[src/rtl/hazard_ctrl_pkg.sv]
// hazard_ctrl_pkg: shared types and defaults for the hazard/sequencing controller
package hazard_ctrl_pkg;
  localparam int ADDR_W_DEF = 5;
  localparam int CNT_W_DEF = 6;
  typedef enum logic {MD_IDLE, MD_BUSY} md_state_t;
  typedef struct packed {
    logic hold_pc;
    logic hold_if_id;
    logic hold_id_ex;
    logic flush_id_ex;
  } hz_ctrl_t;
  // all-zero encoding: pipe advances, ID/EX takes no bubble
  localparam hz_ctrl_t HZ_NONE = '0;
  // hazard: freeze PC and IF/ID, insert a bubble into ID/EX
  localparam hz_ctrl_t HZ_STALL = '{hold_pc: 1'b1, hold_if_id: 1'b1, hold_id_ex: 1'b0, flush_id_ex: 1'b1};
  // memory not ready: freeze the whole front end, no bubble
  localparam hz_ctrl_t HZ_FREEZE = '{hold_pc: 1'b1, hold_if_id: 1'b1, hold_id_ex: 1'b1, flush_id_ex: 1'b0};
endpackage

[src/rtl/hazard_ctrl_if.sv]
// hazard_ctrl_if: ID/EX hazard information in, pipeline hold/flush and mult/div status out
//   master: pipeline side (drives operand/destination info, receives controls)
//   slave : hazard_ctrl side
interface hazard_ctrl_if #(parameter int ADDR_W = hazard_ctrl_pkg::ADDR_W_DEF);
  logic [ADDR_W-1:0] raddr_1_ID;
  logic [ADDR_W-1:0] raddr_2_ID;
  logic uses_rs_ID;
  logic uses_rt_ID;
  logic ReadMem_EX;
  logic [ADDR_W-1:0] waddr_EX;
  logic md_start_ID;
  logic md_is_div_ID;
  logic hilo_read_ID;
  logic mem_stall;
  logic hold_PC;
  logic hold_IF_ID;
  logic hold_ID_EX;
  logic flush_ID_EX;
  logic md_busy;
  logic md_done;
  modport master (
    output raddr_1_ID, raddr_2_ID, uses_rs_ID, uses_rt_ID, ReadMem_EX, waddr_EX,
    output md_start_ID, md_is_div_ID, hilo_read_ID, mem_stall,
    input hold_PC, hold_IF_ID, hold_ID_EX, flush_ID_EX, md_busy, md_done
  );
  modport slave (
    input raddr_1_ID, raddr_2_ID, uses_rs_ID, uses_rt_ID, ReadMem_EX, waddr_EX,
    input md_start_ID, md_is_div_ID, hilo_read_ID, mem_stall,
    output hold_PC, hold_IF_ID, hold_ID_EX, flush_ID_EX, md_busy, md_done
  );
endinterface

[src/rtl/hazard_ctrl_md_timer.sv]
// md_timer: mult/div occupancy FSM with a loadable down-counter
//   clk, rst (async, active-low); load/load_val start an operation of load_val+1 cycles;
//   busy high while running, done high in the last busy cycle
module md_timer
  import hazard_ctrl_pkg::*;
#(
  parameter int CNT_W = CNT_W_DEF
) (
  input  logic             clk,
  input  logic             rst,
  input  logic             load,
  input  logic [CNT_W-1:0] load_val,
  output logic             busy,
  output logic             done
);
  md_state_t state_q, state_d;
  logic [CNT_W-1:0] cnt_q, cnt_d;
  // counting continues through memory stalls; decrement stops at zero so cnt never wraps
  always_comb begin
    state_d = state_q == MD_IDLE ? (load ? MD_BUSY : MD_IDLE) : (cnt_q == '0 ? MD_IDLE : MD_BUSY);
    cnt_d = state_q == MD_IDLE ? (load ? load_val : cnt_q) : (cnt_q == '0 ? cnt_q : cnt_q - CNT_W'(1));
  end
  always_ff @(posedge clk or negedge rst) begin
    if (!rst) begin
      state_q <= MD_IDLE;
      cnt_q <= '0;
    end else begin
      state_q <= state_d;
      cnt_q <= cnt_d;
    end
  end
  assign busy = state_q == MD_BUSY;
  assign done = busy && cnt_q == '0;
endmodule

[src/rtl/hazard_ctrl.sv]
// hazard_ctrl: load-use and HI/LO hazard detection driving PC, IF/ID and ID/EX hold/flush
//   clk, rst (async, active-low); hz: hazard_ctrl_if.slave carrying ID/EX operand info,
//   mem_stall, mult/div requests in and hold_PC/hold_IF_ID/hold_ID_EX/flush_ID_EX/md_busy/md_done out
module hazard_ctrl
  import hazard_ctrl_pkg::*;
#(
  parameter int ADDR_W = ADDR_W_DEF,
  parameter int MUL_CYCLES = 4,
  parameter int DIV_CYCLES = 32,
  parameter int CNT_W = CNT_W_DEF
) (
  input logic clk,
  input logic rst,
  hazard_ctrl_if.slave hz
);
  logic [ADDR_W-1:0] waddr;
  logic lu, mdh, stall, load, busy, done;
  logic [CNT_W-1:0] load_val;
  hz_ctrl_t ctrl;
  always_comb begin
    waddr = hz.waddr_EX;
    // r0 is never a real destination, so a load into it cannot create a dependency
    lu = hz.ReadMem_EX && waddr != '0 &&
         ((hz.uses_rs_ID && hz.raddr_1_ID == waddr) || (hz.uses_rt_ID && hz.raddr_2_ID == waddr));
    mdh = busy && (hz.hilo_read_ID || hz.md_start_ID);
    stall = lu || mdh;
    load = hz.md_start_ID && !stall && !hz.mem_stall;
    load_val = hz.md_is_div_ID ? CNT_W'(DIV_CYCLES - 1) : CNT_W'(MUL_CYCLES - 1);
    // a frozen pipe must not also take a bubble, so mem_stall wins over stall
    ctrl = !rst ? HZ_NONE : hz.mem_stall ? HZ_FREEZE : stall ? HZ_STALL : HZ_NONE;
  end
  md_timer #(.CNT_W(CNT_W)) u_md_timer (
    .clk(clk),
    .rst(rst),
    .load(load),
    .load_val(load_val),
    .busy(busy),
    .done(done)
  );
  assign hz.hold_PC = ctrl.hold_pc;
  assign hz.hold_IF_ID = ctrl.hold_if_id;
  assign hz.hold_ID_EX = ctrl.hold_id_ex;
  assign hz.flush_ID_EX = ctrl.flush_id_ex;
  assign hz.md_busy = busy;
  assign hz.md_done = done;
endmodule

[src/flat_wrapper.sv]
// flat-port wrapper written by rule: the top's interface ports become plain ports
module hazard_ctrl_flat import hazard_ctrl_pkg::*;
#(
  parameter int ADDR_W = ADDR_W_DEF,
  parameter int MUL_CYCLES = 4,
  parameter int DIV_CYCLES = 32,
  parameter int CNT_W = CNT_W_DEF
)
  (clk, rst, hz_raddr_1_ID, hz_raddr_2_ID, hz_uses_rs_ID, hz_uses_rt_ID, hz_ReadMem_EX, hz_waddr_EX, hz_md_start_ID, hz_md_is_div_ID, hz_hilo_read_ID, hz_mem_stall, hz_hold_PC, hz_hold_IF_ID, hz_hold_ID_EX, hz_flush_ID_EX, hz_md_busy, hz_md_done);
  hazard_ctrl_if #(.ADDR_W(ADDR_W)) hz_i ();
  input logic clk;
  input logic rst;
  input wire logic [$bits(hz_i.raddr_1_ID)-1:0] hz_raddr_1_ID;
  input wire logic [$bits(hz_i.raddr_2_ID)-1:0] hz_raddr_2_ID;
  input wire logic [$bits(hz_i.uses_rs_ID)-1:0] hz_uses_rs_ID;
  input wire logic [$bits(hz_i.uses_rt_ID)-1:0] hz_uses_rt_ID;
  input wire logic [$bits(hz_i.ReadMem_EX)-1:0] hz_ReadMem_EX;
  input wire logic [$bits(hz_i.waddr_EX)-1:0] hz_waddr_EX;
  input wire logic [$bits(hz_i.md_start_ID)-1:0] hz_md_start_ID;
  input wire logic [$bits(hz_i.md_is_div_ID)-1:0] hz_md_is_div_ID;
  input wire logic [$bits(hz_i.hilo_read_ID)-1:0] hz_hilo_read_ID;
  input wire logic [$bits(hz_i.mem_stall)-1:0] hz_mem_stall;
  output wire logic [$bits(hz_i.hold_PC)-1:0] hz_hold_PC;
  output wire logic [$bits(hz_i.hold_IF_ID)-1:0] hz_hold_IF_ID;
  output wire logic [$bits(hz_i.hold_ID_EX)-1:0] hz_hold_ID_EX;
  output wire logic [$bits(hz_i.flush_ID_EX)-1:0] hz_flush_ID_EX;
  output wire logic [$bits(hz_i.md_busy)-1:0] hz_md_busy;
  output wire logic [$bits(hz_i.md_done)-1:0] hz_md_done;
  assign hz_i.raddr_1_ID = hz_raddr_1_ID;
  assign hz_i.raddr_2_ID = hz_raddr_2_ID;
  assign hz_i.uses_rs_ID = hz_uses_rs_ID;
  assign hz_i.uses_rt_ID = hz_uses_rt_ID;
  assign hz_i.ReadMem_EX = hz_ReadMem_EX;
  assign hz_i.waddr_EX = hz_waddr_EX;
  assign hz_i.md_start_ID = hz_md_start_ID;
  assign hz_i.md_is_div_ID = hz_md_is_div_ID;
  assign hz_i.hilo_read_ID = hz_hilo_read_ID;
  assign hz_i.mem_stall = hz_mem_stall;
  assign hz_hold_PC = hz_i.hold_PC;
  assign hz_hold_IF_ID = hz_i.hold_IF_ID;
  assign hz_hold_ID_EX = hz_i.hold_ID_EX;
  assign hz_flush_ID_EX = hz_i.flush_ID_EX;
  assign hz_md_busy = hz_i.md_busy;
  assign hz_md_done = hz_i.md_done;
  hazard_ctrl #(.ADDR_W(ADDR_W), .MUL_CYCLES(MUL_CYCLES), .DIV_CYCLES(DIV_CYCLES), .CNT_W(CNT_W)) u_core (.clk(clk), .rst(rst), .hz(hz_i));
endmodule
[config.mk]
export PLATFORM = ihp-sg13g2
export DESIGN_NAME = hazard_ctrl_flat
export DESIGN_NICKNAME = d
export VERILOG_FILES = /design/src/rtl/hazard_ctrl_pkg.sv /design/src/rtl/hazard_ctrl_if.sv /design/src/rtl/hazard_ctrl_md_timer.sv /design/src/rtl/hazard_ctrl.sv /design/src/flat_wrapper.sv
export SDC_FILE = /design/constraint.sdc
export NUM_CORES = 1
export LEC_CHECK = 0
export BUFFER_PORTS_ARGS = -buffer_cell sg13g2_buf_2
export CORE_AREA = 18 18 81 84
export CTS_BUF_LIST = sg13g2_buf_8
export CTS_CLUSTER_DIAMETER = 120
export DETAILED_ROUTE_END_ITERATION = 10
export DIE_AREA = 0 0 99 102
export HOLD_SLACK_MARGIN = 0.06
export SYNTH_ARGS = -nofsm -noshare
export SYNTH_HDL_FRONTEND = slang
export SYNTH_SLANG_ARGS = --single-unit
[constraint.sdc]
create_clock -name clk -period 0.9 [get_ports clk]
set_input_delay 0.045 -clock clk [delete_from_list [all_inputs] [get_ports clk]]
set_output_delay 0.045 -clock clk [all_outputs]
set_load 0.05 [all_outputs]
* Word level (Yosys, flattened, before mapping)
Index checks and enable logic that the tools add are counted.
** Storage, ports and cells
- Bits in registers :: 7
- Input port bits :: 24
- Output and inout bits :: 6
- Word-level logic and storage cells :: 33
** Cells by class
- Add/sub/neg operators :: 1
- Eq/ne operators :: 3
- Multiplexer cells :: 10
- Reductions and logical operators :: 17
** Operators with widths (count)
- 2-to-1 mux 6 bit :: 3
- 2-to-1 mux 4 bit :: 3
- == test 5 bit :: 2
- logical AND 1 bit :: 8
- zero test 6 bit :: 1
- subtractor 6 x 1 -> 6 bit (second input constant) :: 1
- 2-to-1 mux 5 bit :: 1
- nonzero test 5 bit :: 1
- logical OR 1 bit :: 3
- 2-to-1 mux 1 bit :: 3
- zero test 1 bit :: 2
- != test 2 bit (second input constant) :: 1
- AND reduction 2 bit :: 1
- nonzero test 2 bit :: 1

* Longest topological paths before layout
Gate-level depths: netlist (run 1).
- Word-level depth :: 10
- Depth in mapped cells :: 6
- Depth with buffers taken out :: 5

* Hierarchy
From an unflattened synthesis (run 1), not the netlist that was laid out.
** Second synthesis, totals
- Cells, all modules :: 77
- Area, all modules :: 1070.5 um2
** By module, submodules not included
- md_timer :: times used 1, cells an instance 48, area each 725.8 um2, sequential area each 342.9 um2
- hazard_ctrl :: times used 1, cells an instance 29, area each 344.7 um2, sequential area each 0.0 um2

* Worst setup path after synthesis (run 1)
OpenSTA, ideal clock, no wires.
- Path type :: reg2reg
- From :: register u_core.u_md_timer.state_q (netlist: u_core.u_md_timer.busy)
- To :: register u_core.u_md_timer.cnt_q[0]
- Library setup time :: 0.126 ns
- Arrival :: 1.308 ns
- Required time :: 0.774 ns
- Setup slack :: -0.534 ns
- Stages on the path, launching flop included :: 6
- Buffers on the path :: 0
- Clock period less this slack :: 1.434 ns
- Path through :: dfrbpq_1 > inv_1 > nor3_1 > nor2_1 > a21oi_1 > nand2_1
** Between the ends
- Word-level cells in the longest chain between the ends :: 7
- Elaborated cells on any way between the ends :: 9
- Classes of those cells :: eq/ne: 1; mux: 1; reduce/logical: 7
** Ends and longest elaborated chain
- start, declared :: line hazard_ctrl_md_timer.sv:16 : md_state_t state_q, state_d;
- start signal, assigned :: line hazard_ctrl_md_timer.sv:28 : state_q <= state_d;
- logical AND 1 bit :: line hazard_ctrl.sv:25 : mdh = busy && (hz.hilo_read_ID || hz.md_start_ID);
- logical OR 1 bit :: line hazard_ctrl.sv:26 : stall = lu || mdh;
- zero test 1 bit :: line hazard_ctrl.sv:27 : load = hz.md_start_ID && !stall && !hz.mem_stall;
- logical AND 1 bit (2 in series) :: line hazard_ctrl.sv:27
- nonzero test 2 bit (no source line)
- AND reduction 2 bit (no source line)
- end signal, assigned :: line hazard_ctrl_md_timer.sv:29 : cnt_q <= cnt_d;
- end, declared :: line hazard_ctrl_md_timer.sv:17 : logic [CNT_W-1:0] cnt_q, cnt_d;
Parallel ways exist; a longest one is shown, timed or not.
A chain may end at the register's enable or synchronous reset.

* Final worst setup path (run 1)
- From :: register u_core.u_md_timer.cnt_q[3]
- To :: register u_core.u_md_timer.cnt_q[3]
** Between the ends
- Word-level cells in the longest chain between the ends :: 3
- Elaborated cells on any way between the ends :: 6
- Classes of those cells :: add/sub: 1; eq/ne: 1; mux: 2; reduce/logical: 2
** Ends and longest elaborated chain
- subtractor 6 x 1 -> 6 bit / zero test 6 bit (equally long branches) :: line hazard_ctrl_md_timer.sv:21 : cnt_d = state_q == MD_IDLE ? (load ? load_val : cnt_q) : (cnt_q == '0 ? cnt_q : cnt_q - CNT_W'(1));
- 2-to-1 mux 6 bit / != test 2 bit (equally long branches)
- 2-to-1 mux 6 bit / AND reduction 2 bit (equally long branches)
Parallel ways exist; a longest one is shown, timed or not. The select of a mux whose other input is x is not followed.

==> impl_metrics.ini, run 1 <==
[run_status]
status = finished with violations
violations = negative setup slack

[critical_path]
cpPeakStageDelay_ns = 0.21
critPathLaunchType = flip-flop
path_class = flip-flop to flip-flop
crit_chain = or4_1 > buf_2 > buf_4 > or2_1 > a221oi_1
crit_buf_inv = 2
end_kind = flip-flop
r2r-start = u_core.u_md_timer.cnt_q[3]
worst_ep_arrival_time_ns = 0.91
worstPathMaxFanout = 3
cp_slowest_cell = or4_1
rrSetupSlack_ns = -0.03
critPathTopFamily = simple AND/OR/NAND/NOR gates
worstPathRequired_ns = 0.88
r2r-end = u_core.u_md_timer.cnt_q[3]
r2r_cells = 5

[power_and_ir_drop]
clock_power_share_pct = 19.0
swShare_pct = 29.78
power_density_nw_per_um2 = 984.2
finalPower_w = 0.001773
ir_drop_mv = 2.703
switchingPower_w = 0.0005280
p_int_w = 0.001245
p_leak_nw = 152.5
p_seq_share_pct = 37.3
power_frac_comb_pct = 43.7

[global_route]
grt_overflow = 0
grt_use_total_pct = 4.234
use_metal3_pct = 5.648
antenna_found_initial = 0
grt.busiest_layer = Metal2
grt_pass1_vias = 746
grt_pass1_wl_um = 4723
grt_util_metal4_pct = 0
grt_max_degree = 8
use_metal2_pct = 11.94

[min_path]
min_from = hz_md_is_div_ID
min_path_cells = 3
min_to = u_core.u_md_timer.cnt_q[4]
hp-class = input port to flip-flop

[floorplan]
dieArea_um2 = 10100
ios = 30
tap_cells = 0
dieWidth_um = 99
num_rows = 17
start_util_pct = 26.38
core_um2 = 4010
chipHeight_um = 102

[clock_tree]
cts_tree = built
numCtsBuffers = 3
clockBufferDepth = 2
clk_pin_slew_ns = 0.02
htree_levels = 1
insertion_delay_ns = 0.12
root_buffer = buf_8
clock_sinks = 7

[synthesis]
synth_top_area_share_pct = 32.42
yosysTopAreaCell = dfrbpq_1
synth-seq-cells = 7
synthTopCellsByArea = dfrbpq_1 32%, xor2_1 11%, nand2b_1 5.1%
ys_warn_count = 1
avgSynthCellArea_um2 = 14.10
synth.distinct_cells = 21
syn_inst = 75
netlist_area_um2 = 1058
yosysSeqAreaShare_pct = 32.42
syn_nets = 99

[drt]
wl_per_cell_um = 23.02
vias = 707
metal2_length_um = 1719
metal4_length_um = 107
drc = 0
vias_per_cell = 5.481
ant_nets = 0
detail_route.iter0.violations = 73
wirelength_um = 2970
routed-wl-metal3_um = 1143
drtPass1Iterations = 4

[layout]
fillers = 248
diodes = 0
syn_to_final_growth_pct = 70.33
drive_gt1_share_pct = 42.64
finalNetCount = 154

[sta]
worst_pin_slew_ns = 0.2068
fin_skew_ns = 0.002071
drv_slew = 0
min_period_ns = 0.9308
setup_viol = 5
rsz0062_at_grt = true
timing.fmax_mhz = 1074
setup_ws_ns = -0.03079
slew_headroom_pct = 91.75
hold_viol_final = 0
drv_fanout = 0
period_share_pct = 103.4

[place]
dp_hpwl_um = 2396
place_congestion = 0.5941
io_buffers = 29
dp_slack_ns = -0.1043

[run]
drv_cap = 0
[state kept, by name, indices dropped and copies added (netlist names)]
signal / cells
u_core.u_md_timer.cnt_q: 6
u_core.u_md_timer.busy: 1
[cells in the mapped netlist]
| library cell | count |
|---|---|
| xor2_1 | 8 |
| dfrbpq_1 | 7 |
| nand2b_1 | 6 |
| o21ai_1 | 6 |
| a21oi_1 | 5 |
| nor3_1 | 5 |
| and2_1 | 4 |
| nand2_1 | 4 |
| nor2_1 | 4 |
| a221oi_1 | 3 |
| a22oi_1 | 3 |
| nor2b_1 | 3 |
| nor4_1 | 3 |
| buf_1 | 2 |
| inv_1 | 2 |
| nor4_2 | 2 |
| or2_1 | 2 |
| or4_1 | 2 |
| xnor2_1 | 2 |
| or2_2 | 1 |
| or3_1 | 1 |
[kinds of logic after synthesis]
group	Yosys count	synth area share, %
AOI/OAI and AO/OA	17	16.63
xor gates and xnor gates	10	13.72
DFF	7	32.42
buffers and inverters	4	2.402
and+or+nand+nor	37	34.82
[layer usage]
layer   part of all wire, %  vias up
Metal1                    -      383
Metal2                   58      303
Metal3                   38       21
Metal4                  3.6        0
Metal5                    0        -
[worst max-delay path by stage]
stage                               startpoint                    endpoint  slack, ns  cells past startpoint
finish              u_core.u_md_timer.cnt_q[3]  u_core.u_md_timer.cnt_q[3]      -0.03                      5
global route                    hz_waddr_EX[1]               hz_hold_IF_ID       -0.1                      7
CTS                 u_core.u_md_timer.cnt_q[1]                  hz_md_done      -0.04                      5
detailed placement              hz_waddr_EX[0]  u_core.u_md_timer.cnt_q[5]      -0.10                      7
global placement                hz_waddr_EX[0]  u_core.u_md_timer.cnt_q[5]      -0.08                      7
floorplan           u_core.u_md_timer.cnt_q[3]  u_core.u_md_timer.cnt_q[0]      -0.18                      5
[cell type report]
class	instances	area [µm²]	share of cell area, %
timing repair buffer	52	629.6	34.94
clock buffer	3	70.76	3.927
clock inverter	1	5.443	0.3021
sequential	7	350.2	19.44
multi-input combinational	64	734.8	40.79
inverter	2	10.89	0.6042
[metrics by stage]
stage               utilization [%]  TNS, ns  hold slack (ns)  instance area, µm²  cells
CTS                           42.67  -0.1502           0.1885                1711    128
global route                  44.93  -0.6796           0.2079                1802    129
global placement              36.11  -0.4020           0.3125                1448    117
detailed placement            36.11  -0.6100           0.3117                1448    117
finish                        44.93  -0.1148           0.1878                1802    129
floorplan                         -  -0.4037           0.1420                1096     75
[tightest hold or removal path, cell delays in order]
cell      delay, ns
buf_2          0.05
nor3_1         0.05
a221oi_1       0.09
[placed cells by master (no fill, tap or decap), drive strengths merged]
cell type  instances
a21oi              5
a221oi             3
a22oi              3
and2               4
buf               55
dfrbpq             7
inv                3
nand2              4
nand2b             6
nor2               4
nor2b              3
nor3               5
nor4               5
o21ai              6
or2                3
or3                1
or4                2
xnor2              2
xor2               8
[what timing repair did]
action                                  4_1_cts  5_1_grt
pin swaps                                    11       12
gates resized for setup                      15       13
setup buffers                                 7        2
endpoints found under the setup margin        4       11
hold buffers                                  0        0
endpoints found under the hold margin         0        0
[power by group through the flow]
stage / Combinational (W) / Clock [W] / Sequential (W)
2_1_floorplan: 0.000364 / 0 / 0.000686
3_3_place_gp: 0.000613 / 0 / 0.000660
3_5_place_dp: 0.000616 / 0 / 0.000659
4_1_cts: 0.000715 / 0.000343 / 0.000657
5_1_grt: 0.000846 / 0.000355 / 0.000675
6_report: 0.000775 / 0.000337 / 0.000661
Power figures use the tool's default switching activity.
==> inputs of run 2 (changes only) <==
--- a/config.mk
+++ b/config.mk
@@ -12,6 +12,7 @@
 export DETAILED_ROUTE_END_ITERATION = 10
 export DIE_AREA = 0 0 99 102
 export HOLD_SLACK_MARGIN = 0.06
+export RECOVER_POWER = 100
 export SYNTH_ARGS = -nofsm -noshare
 export SYNTH_HDL_FRONTEND = slang
 export SYNTH_SLANG_ARGS = --single-unit
==> run 2 against run 1 <==
  * The flow still finishes with violations (negative setup slack)
  * Die area unchanged
  * Sequential cell count did not move
  * Utilization is 0.091 points lower
  * Largest cell class unchanged
  * Largest power group unchanged
  * Highest routed layer is now Metal5
==> impl_metrics.ini, run 2 (same netlist as run 1, synthesis figures left out) <==
[run_status]
status = finished with violations
violations = negative setup slack

[layout]
layout_common_cells = 22 x buf_2, 18 x buf_1, 13 x buf_8, 8 x xor2_1
final_util_pct = 44.84
final_common_cell = buf_2
syn_to_final_growth_pct = 69.98
fillers = 250
diodes = 0
drive_gt1_share_pct = 41.09
multi_input_area_um2 = 734.8
top_register = u_core.u_md_timer.cnt_q
regArea_um2 = 350.2
largest_reg_flops = 6
finalNetCount = 154

[clock_tree]
clk_pin_slew_ns = 0.02
cts_tree = built
numCtsBuffers = 3
clockBufferDepth = 2
clock_sinks = 7
root_buffer = buf_8
ctsHoldBuffers = 0
htree_levels = 1
insertion_delay_ns = 0.12

[floorplan]
tap_cells = 0
num_rows = 17
start_util_pct = 26.38
dieWidth_um = 99
dieArea_um2 = 10100
core_um2 = 4010
chipHeight_um = 102
ios = 30

[critical_path]
path_class = flip-flop to flip-flop
end_kind = flip-flop
cp_slowest_cell = or4_1
worst_ep_arrival_time_ns = 0.91
worstPathRequired_ns = 0.88
crit_buf_inv = 2
critPathTopFamily = simple AND/OR/NAND/NOR gates
crit_chain = or4_1 > buf_2 > buf_4 > or2_1 > a221oi_1
worstPathMaxFanout = 3
critPathLaunchType = flip-flop
cpPeakStageDelay_ns = 0.21

[place]
dp_hpwl_um = 2396
io_buffers = 29
place_congestion = 0.5941

[power_and_ir_drop]
ir_drop_mv = 2.697
power_density_nw_per_um2 = 985.7
p_leak_nw = 152.4

[sta]
drv_fanout = 0
worst_pin_slew_ns = 0.2269
fin_hold_ws_ns = 0.1877
period_share_pct = 103.1
setup_viol = 5
min_period_ns = 0.9283
rsz0062_at_grt = true
fin_tns_setup_ns = -0.1110
fin_skew_ns = 0.002105
drv_slew = 0
setup_ws_ns = -0.02834
slew_headroom_pct = 90.95
hold_viol_final = 0
timing.fmax_mhz = 1077

[drt]
wirelength_um = 2979
routed-wl-metal3_um = 1139
vias_per_cell = 5.605
drc = 0
wl_per_cell_um = 23.09
metal2_length_um = 1716
vias = 723
drtPass1Iterations = 4
metal4_length_um = 118
detail_route.iter0.violations = 77
ant_nets = 0

[global_route]
grt_use_total_pct = 4.234
grt_max_degree = 8
grt_pass1_vias = 746
antenna_found_initial = 0
grt_overflow = 0
grt_pass1_wl_um = 4723

[run]
drv_cap = 0

[min_path]
hp-class = input port to flip-flop
[run 2: cell types whose count changed in the layout (fill, tap and decap cells not counted)]
cell,before,now
buf_2,24,22
buf_1,16,18
[run 2: area by class of cell]
| class | instances | area share, % |
|---|---|---|
| Multi-Input combinational cell | 64 | 40.87 |
| Inverter | 2 | 0.6054 |
| Clock buffer | 3 | 3.935 |
| Sequential cell | 7 | 19.48 |
| Clock inverter | 1 | 0.3027 |
| Timing Repair Buffer | 52 | 34.81 |
[run 2: worst paths after layout]
path	from	to	slack, ns	cells past startpoint
hold / removal	hz_md_is_div_ID	u_core.u_md_timer.cnt_q[4]	0.19	3
hold reg to reg	u_core.u_md_timer.cnt_q[5]	u_core.u_md_timer.cnt_q[4]	0.33	2
min in group asynchronous	rst	u_core.u_md_timer.cnt_q[2]	0.41	2
max in group asynchronous	rst	u_core.u_md_timer.cnt_q[0]	0.47	2
setup / recovery	u_core.u_md_timer.cnt_q[3]	u_core.u_md_timer.cnt_q[3]	-0.03	5
setup reg to reg	u_core.u_md_timer.cnt_q[3]	u_core.u_md_timer.cnt_q[3]	-0.03	5
[run 2: timing repair]
item,CTS,global route
pin swaps,11,12
gates resized for setup,15,13
setup endpoints to repair,4,11
setup buffers,7,2
[run 2: layer usage]
metal | part of all wire (%) | global-route usage [%] | up-vias
Metal1 | - | - | 383
Metal2 | 58 | 11.94 | 304
Metal3 | 38 | 5.648 | 32
Metal4 | 4.0 | 0 | 4
Metal5 | 0.20 | 0 | -
[run 2: power breakdown]
group,internal [W],switching (W)
clock network,0.000248,0.0000885
registers,0.000612,0.0000481
logic,0.000385,0.000392
total,0.00124,0.000528
[run 2: tightest hold or removal path, stage by stage]
cell      delay [ns]
buf_2           0.05
nor3_1          0.05
a221oi_1        0.09
[run 2: metrics by stage]
step / total power [W] / cells / setup slack [ns] / area (µm²)
after floorplan: 0.001050 / 75 / -0.1816 / 1096
after global placement: 0.001272 / 117 / -0.08223 / 1448
after detailed placement: 0.001275 / 117 / -0.1043 / 1448
after CTS: 0.001715 / 128 / -0.03727 / 1711
after global routing: 0.001875 / 129 / -0.09784 / 1798
final: 0.001772 / 129 / -0.02834 / 1798
==> inputs of run 3 (changes only) <==
--- a/config.mk
+++ b/config.mk
@@ -15,4 +15,5 @@
 export RECOVER_POWER = 100
 export SYNTH_ARGS = -nofsm -noshare
 export SYNTH_HDL_FRONTEND = slang
+export SYNTH_HIERARCHICAL = 1
 export SYNTH_SLANG_ARGS = --single-unit
==> run 3 against run 2 <==
  * The run still ends with negative setup slack unresolved
  * Global-route usage up 0.29 points
  * Utilization up 1.8 points
  * Register-to-register slack better by 0.05 ns
  * Sequential power up 3.3%
  * Hold slack worse by 0.024 ns
  * Critical path depth up 6
  * Critical endpoint is now u_core/u_md_timer/cnt_q[3]
  * Largest cell class unchanged
==> impl_metrics.ini, run 3 <==
[drt]
drtPass1Iterations = 4
vias = 703
wirelength_um = 3073
drc = 0
vias_per_cell = 5.326
detail_route.iter0.violations = 25
ant_nets = 0
wl_per_cell_um = 23.28

[place]
dp_slack_ns = -0.2657
dpl_cell_area_um2 = 1464
dp_cells = 121
place_congestion = 0.5809
io_buffers = 29
dp_hpwl_um = 2379

[clock_tree]
clk_pin_slew_ns = 0.02
insertion_delay_ns = 0.12
numCtsBuffers = 3
root_buffer = buf_8
htree_levels = 1
clock_sinks = 7
clockBufferDepth = 2
cts_tree = built

[synthesis]
synth-seq-cells = 7
yosysMostFrequentCell = o21ai_1
synthTopCellsByArea = dfrbpq_1 32%, xor2_1 11%, o21ai_1 9.3%
avgSynthCellArea_um2 = 13.90
synth.distinct_cells = 26
ys_warn_count = 5
synth_top_area_share_pct = 32.04
yosysSeqAreaShare_pct = 32.04
syn_inst = 77
yosysTopAreaCell = dfrbpq_1
synth-main-ff-cell = dfrbpq_1
netlist_area_um2 = 1070
synthTopCellsByCount = 11 x o21ai_1, 9 x a21oi_1, 8 x xor2_1

[floorplan]
core_um2 = 4010
dieArea_um2 = 10100
tap_cells = 0
ios = 30
num_rows = 17
start_util_pct = 26.70
dieWidth_um = 99
chipHeight_um = 102

[global_route]
grt_overflow = 0
grt_max_degree = 9
grt_pass1_wl_um = 4831
grt_use_total_pct = 4.526
antenna_found_initial = 0
grt_pass1_vias = 730

[layout]
top_register = u_core/u_md_timer/cnt_q
diodes = 0
final_cells = 132
largest_reg_flops = 6
drive_gt1_share_pct = 39.39
final_util_pct = 46.61
finalNetCount = 157
syn_to_final_growth_pct = 74.58
final_common_cell = buf_1
layout_common_cells = 21 x buf_1, 19 x buf_2, 11 x buf_8, 11 x o21ai_1, 8 x xor2_1
post-route-cell-area_um2 = 1869

[sta]
slew_headroom_pct = 90.95
drv_fanout = 0
worst_pin_slew_ns = 0.2269
timing.fmax_mhz = 964.8
period_share_pct = 115.2
fin_tns_setup_ns = -1.076
fin_skew_ns = 0.001218
min_period_ns = 1.037
hold_viol_final = 0
setup_ws_ns = -0.1365
rsz0062_at_grt = true
setup_viol = 10
drv_slew = 0

[critical_path]
r2r-end = u_core/u_md_timer/cnt_q[1]
r2r-start = u_core/u_md_timer/cnt_q[1]
worst_ep_arrival_time_ns = 1.03
worstPathRequired_ns = 0.89
worstPathMaxFanout = 3
critPathLaunchType = input port
r2r_cells = 5
setup.worst_path.start = hz_waddr_EX[2]
cpPeakStageDelay_ns = 0.17
path_class = input port to flip-flop
rrSetupSlack_ns = 0.02
crit_chain = buf_8 > xor2_1 > nor4_2 > a22oi_1 > nor2_2 > nor4_2 > buf_2 > nor2_2 > buf_1 > a21oi_2 > o21ai_1
cp_slowest_cell = nor4_2
end_kind = flip-flop

[min_path]
min_to = u_core/u_md_timer/cnt_q[2]
min_from = hz_md_is_div_ID
hp-class = input port to flip-flop
min_path_cells = 3

[power_and_ir_drop]
ir_drop_mv = 9.746
power_density_nw_per_um2 = 1039
p_leak_nw = 148.9

[run_status]
status = finished with violations
violations = negative setup slack

[run]
drv_cap = 0
## run 3: worst max-delay path: cells and delay by family
kind                   cells  cell delay (ns)
AO/OA/AOI/OAI              3             0.25
AND/OR/NAND/NOR            4             0.39
buffers and inverters      3             0.24
XOR/XNOR                   1             0.11
## run 3: power by group
group | internal [W] | switching [W] | total (W)
clock | 0.000248 | 0.0000940 | 0.000342
combinational | 0.000432 | 0.000486 | 0.000918
sequential | 0.000626 | 0.0000559 | 0.000682
## run 3: per-stage QoR
stage               hold slack, ns  power (W)
floorplan                   0.1420   0.001174
global route                0.1716   0.002057
CTS                         0.1543   0.001866
global placement            0.2905   0.001383
detailed placement          0.2965   0.001407
finish                      0.1633   0.001941
## run 3: cell type report
class	instances	area (µm²)
fillers	252	2141
multi-input cells	62	740.3
repair buffers	51	649.6
flip-flops and latches	7	346.6
clock buffers	3	70.76
tie cells	4	29.03
inverters	4	27.22
clock inverters	1	5.443
## run 3: how the worst max path moves through the flow
| stage | to | cells after the start |
|---|---|---|
| after global placement | u_core/u_md_timer/cnt_q[4] | 9 |
| after detailed placement | u_core/u_md_timer/cnt_q[0] | 9 |
| final | u_core/u_md_timer/cnt_q[3] | 11 |
| after CTS | u_core/u_md_timer/cnt_q[3] | 11 |
| after floorplan | u_core/u_md_timer/cnt_q[4] | 8 |
| after global routing | u_core/u_md_timer/cnt_q[3] | 11 |
## run 3: logic make-up after synthesis
logic type / synth area share [%]
buffers and inverters: 3.559
flip-flops: 32.04
XOR/XNOR: 13.56
multiplexers: 1.695
AND/OR/NAND/NOR: 27.29
AO/OA/AOI/OAI: 20.51
other: 1.356
## run 3: timing repair
item / in CTS / in global routing
hold buffers: 0 / 0
pin swaps: 13 / 6
setup endpoints to repair: 10 / 11
setup buffers: 6 / 3
resized for setup: 20 / 14
## run 3: metal layers
layer   vias to the layer above  GRT usage, %  wire length (µm)
Metal1                      385             -                 -
Metal2                      297         11.80              1666
Metal3                       21         6.689              1327
Metal4                        0        0.1410                79
Metal5                        -             0                 0
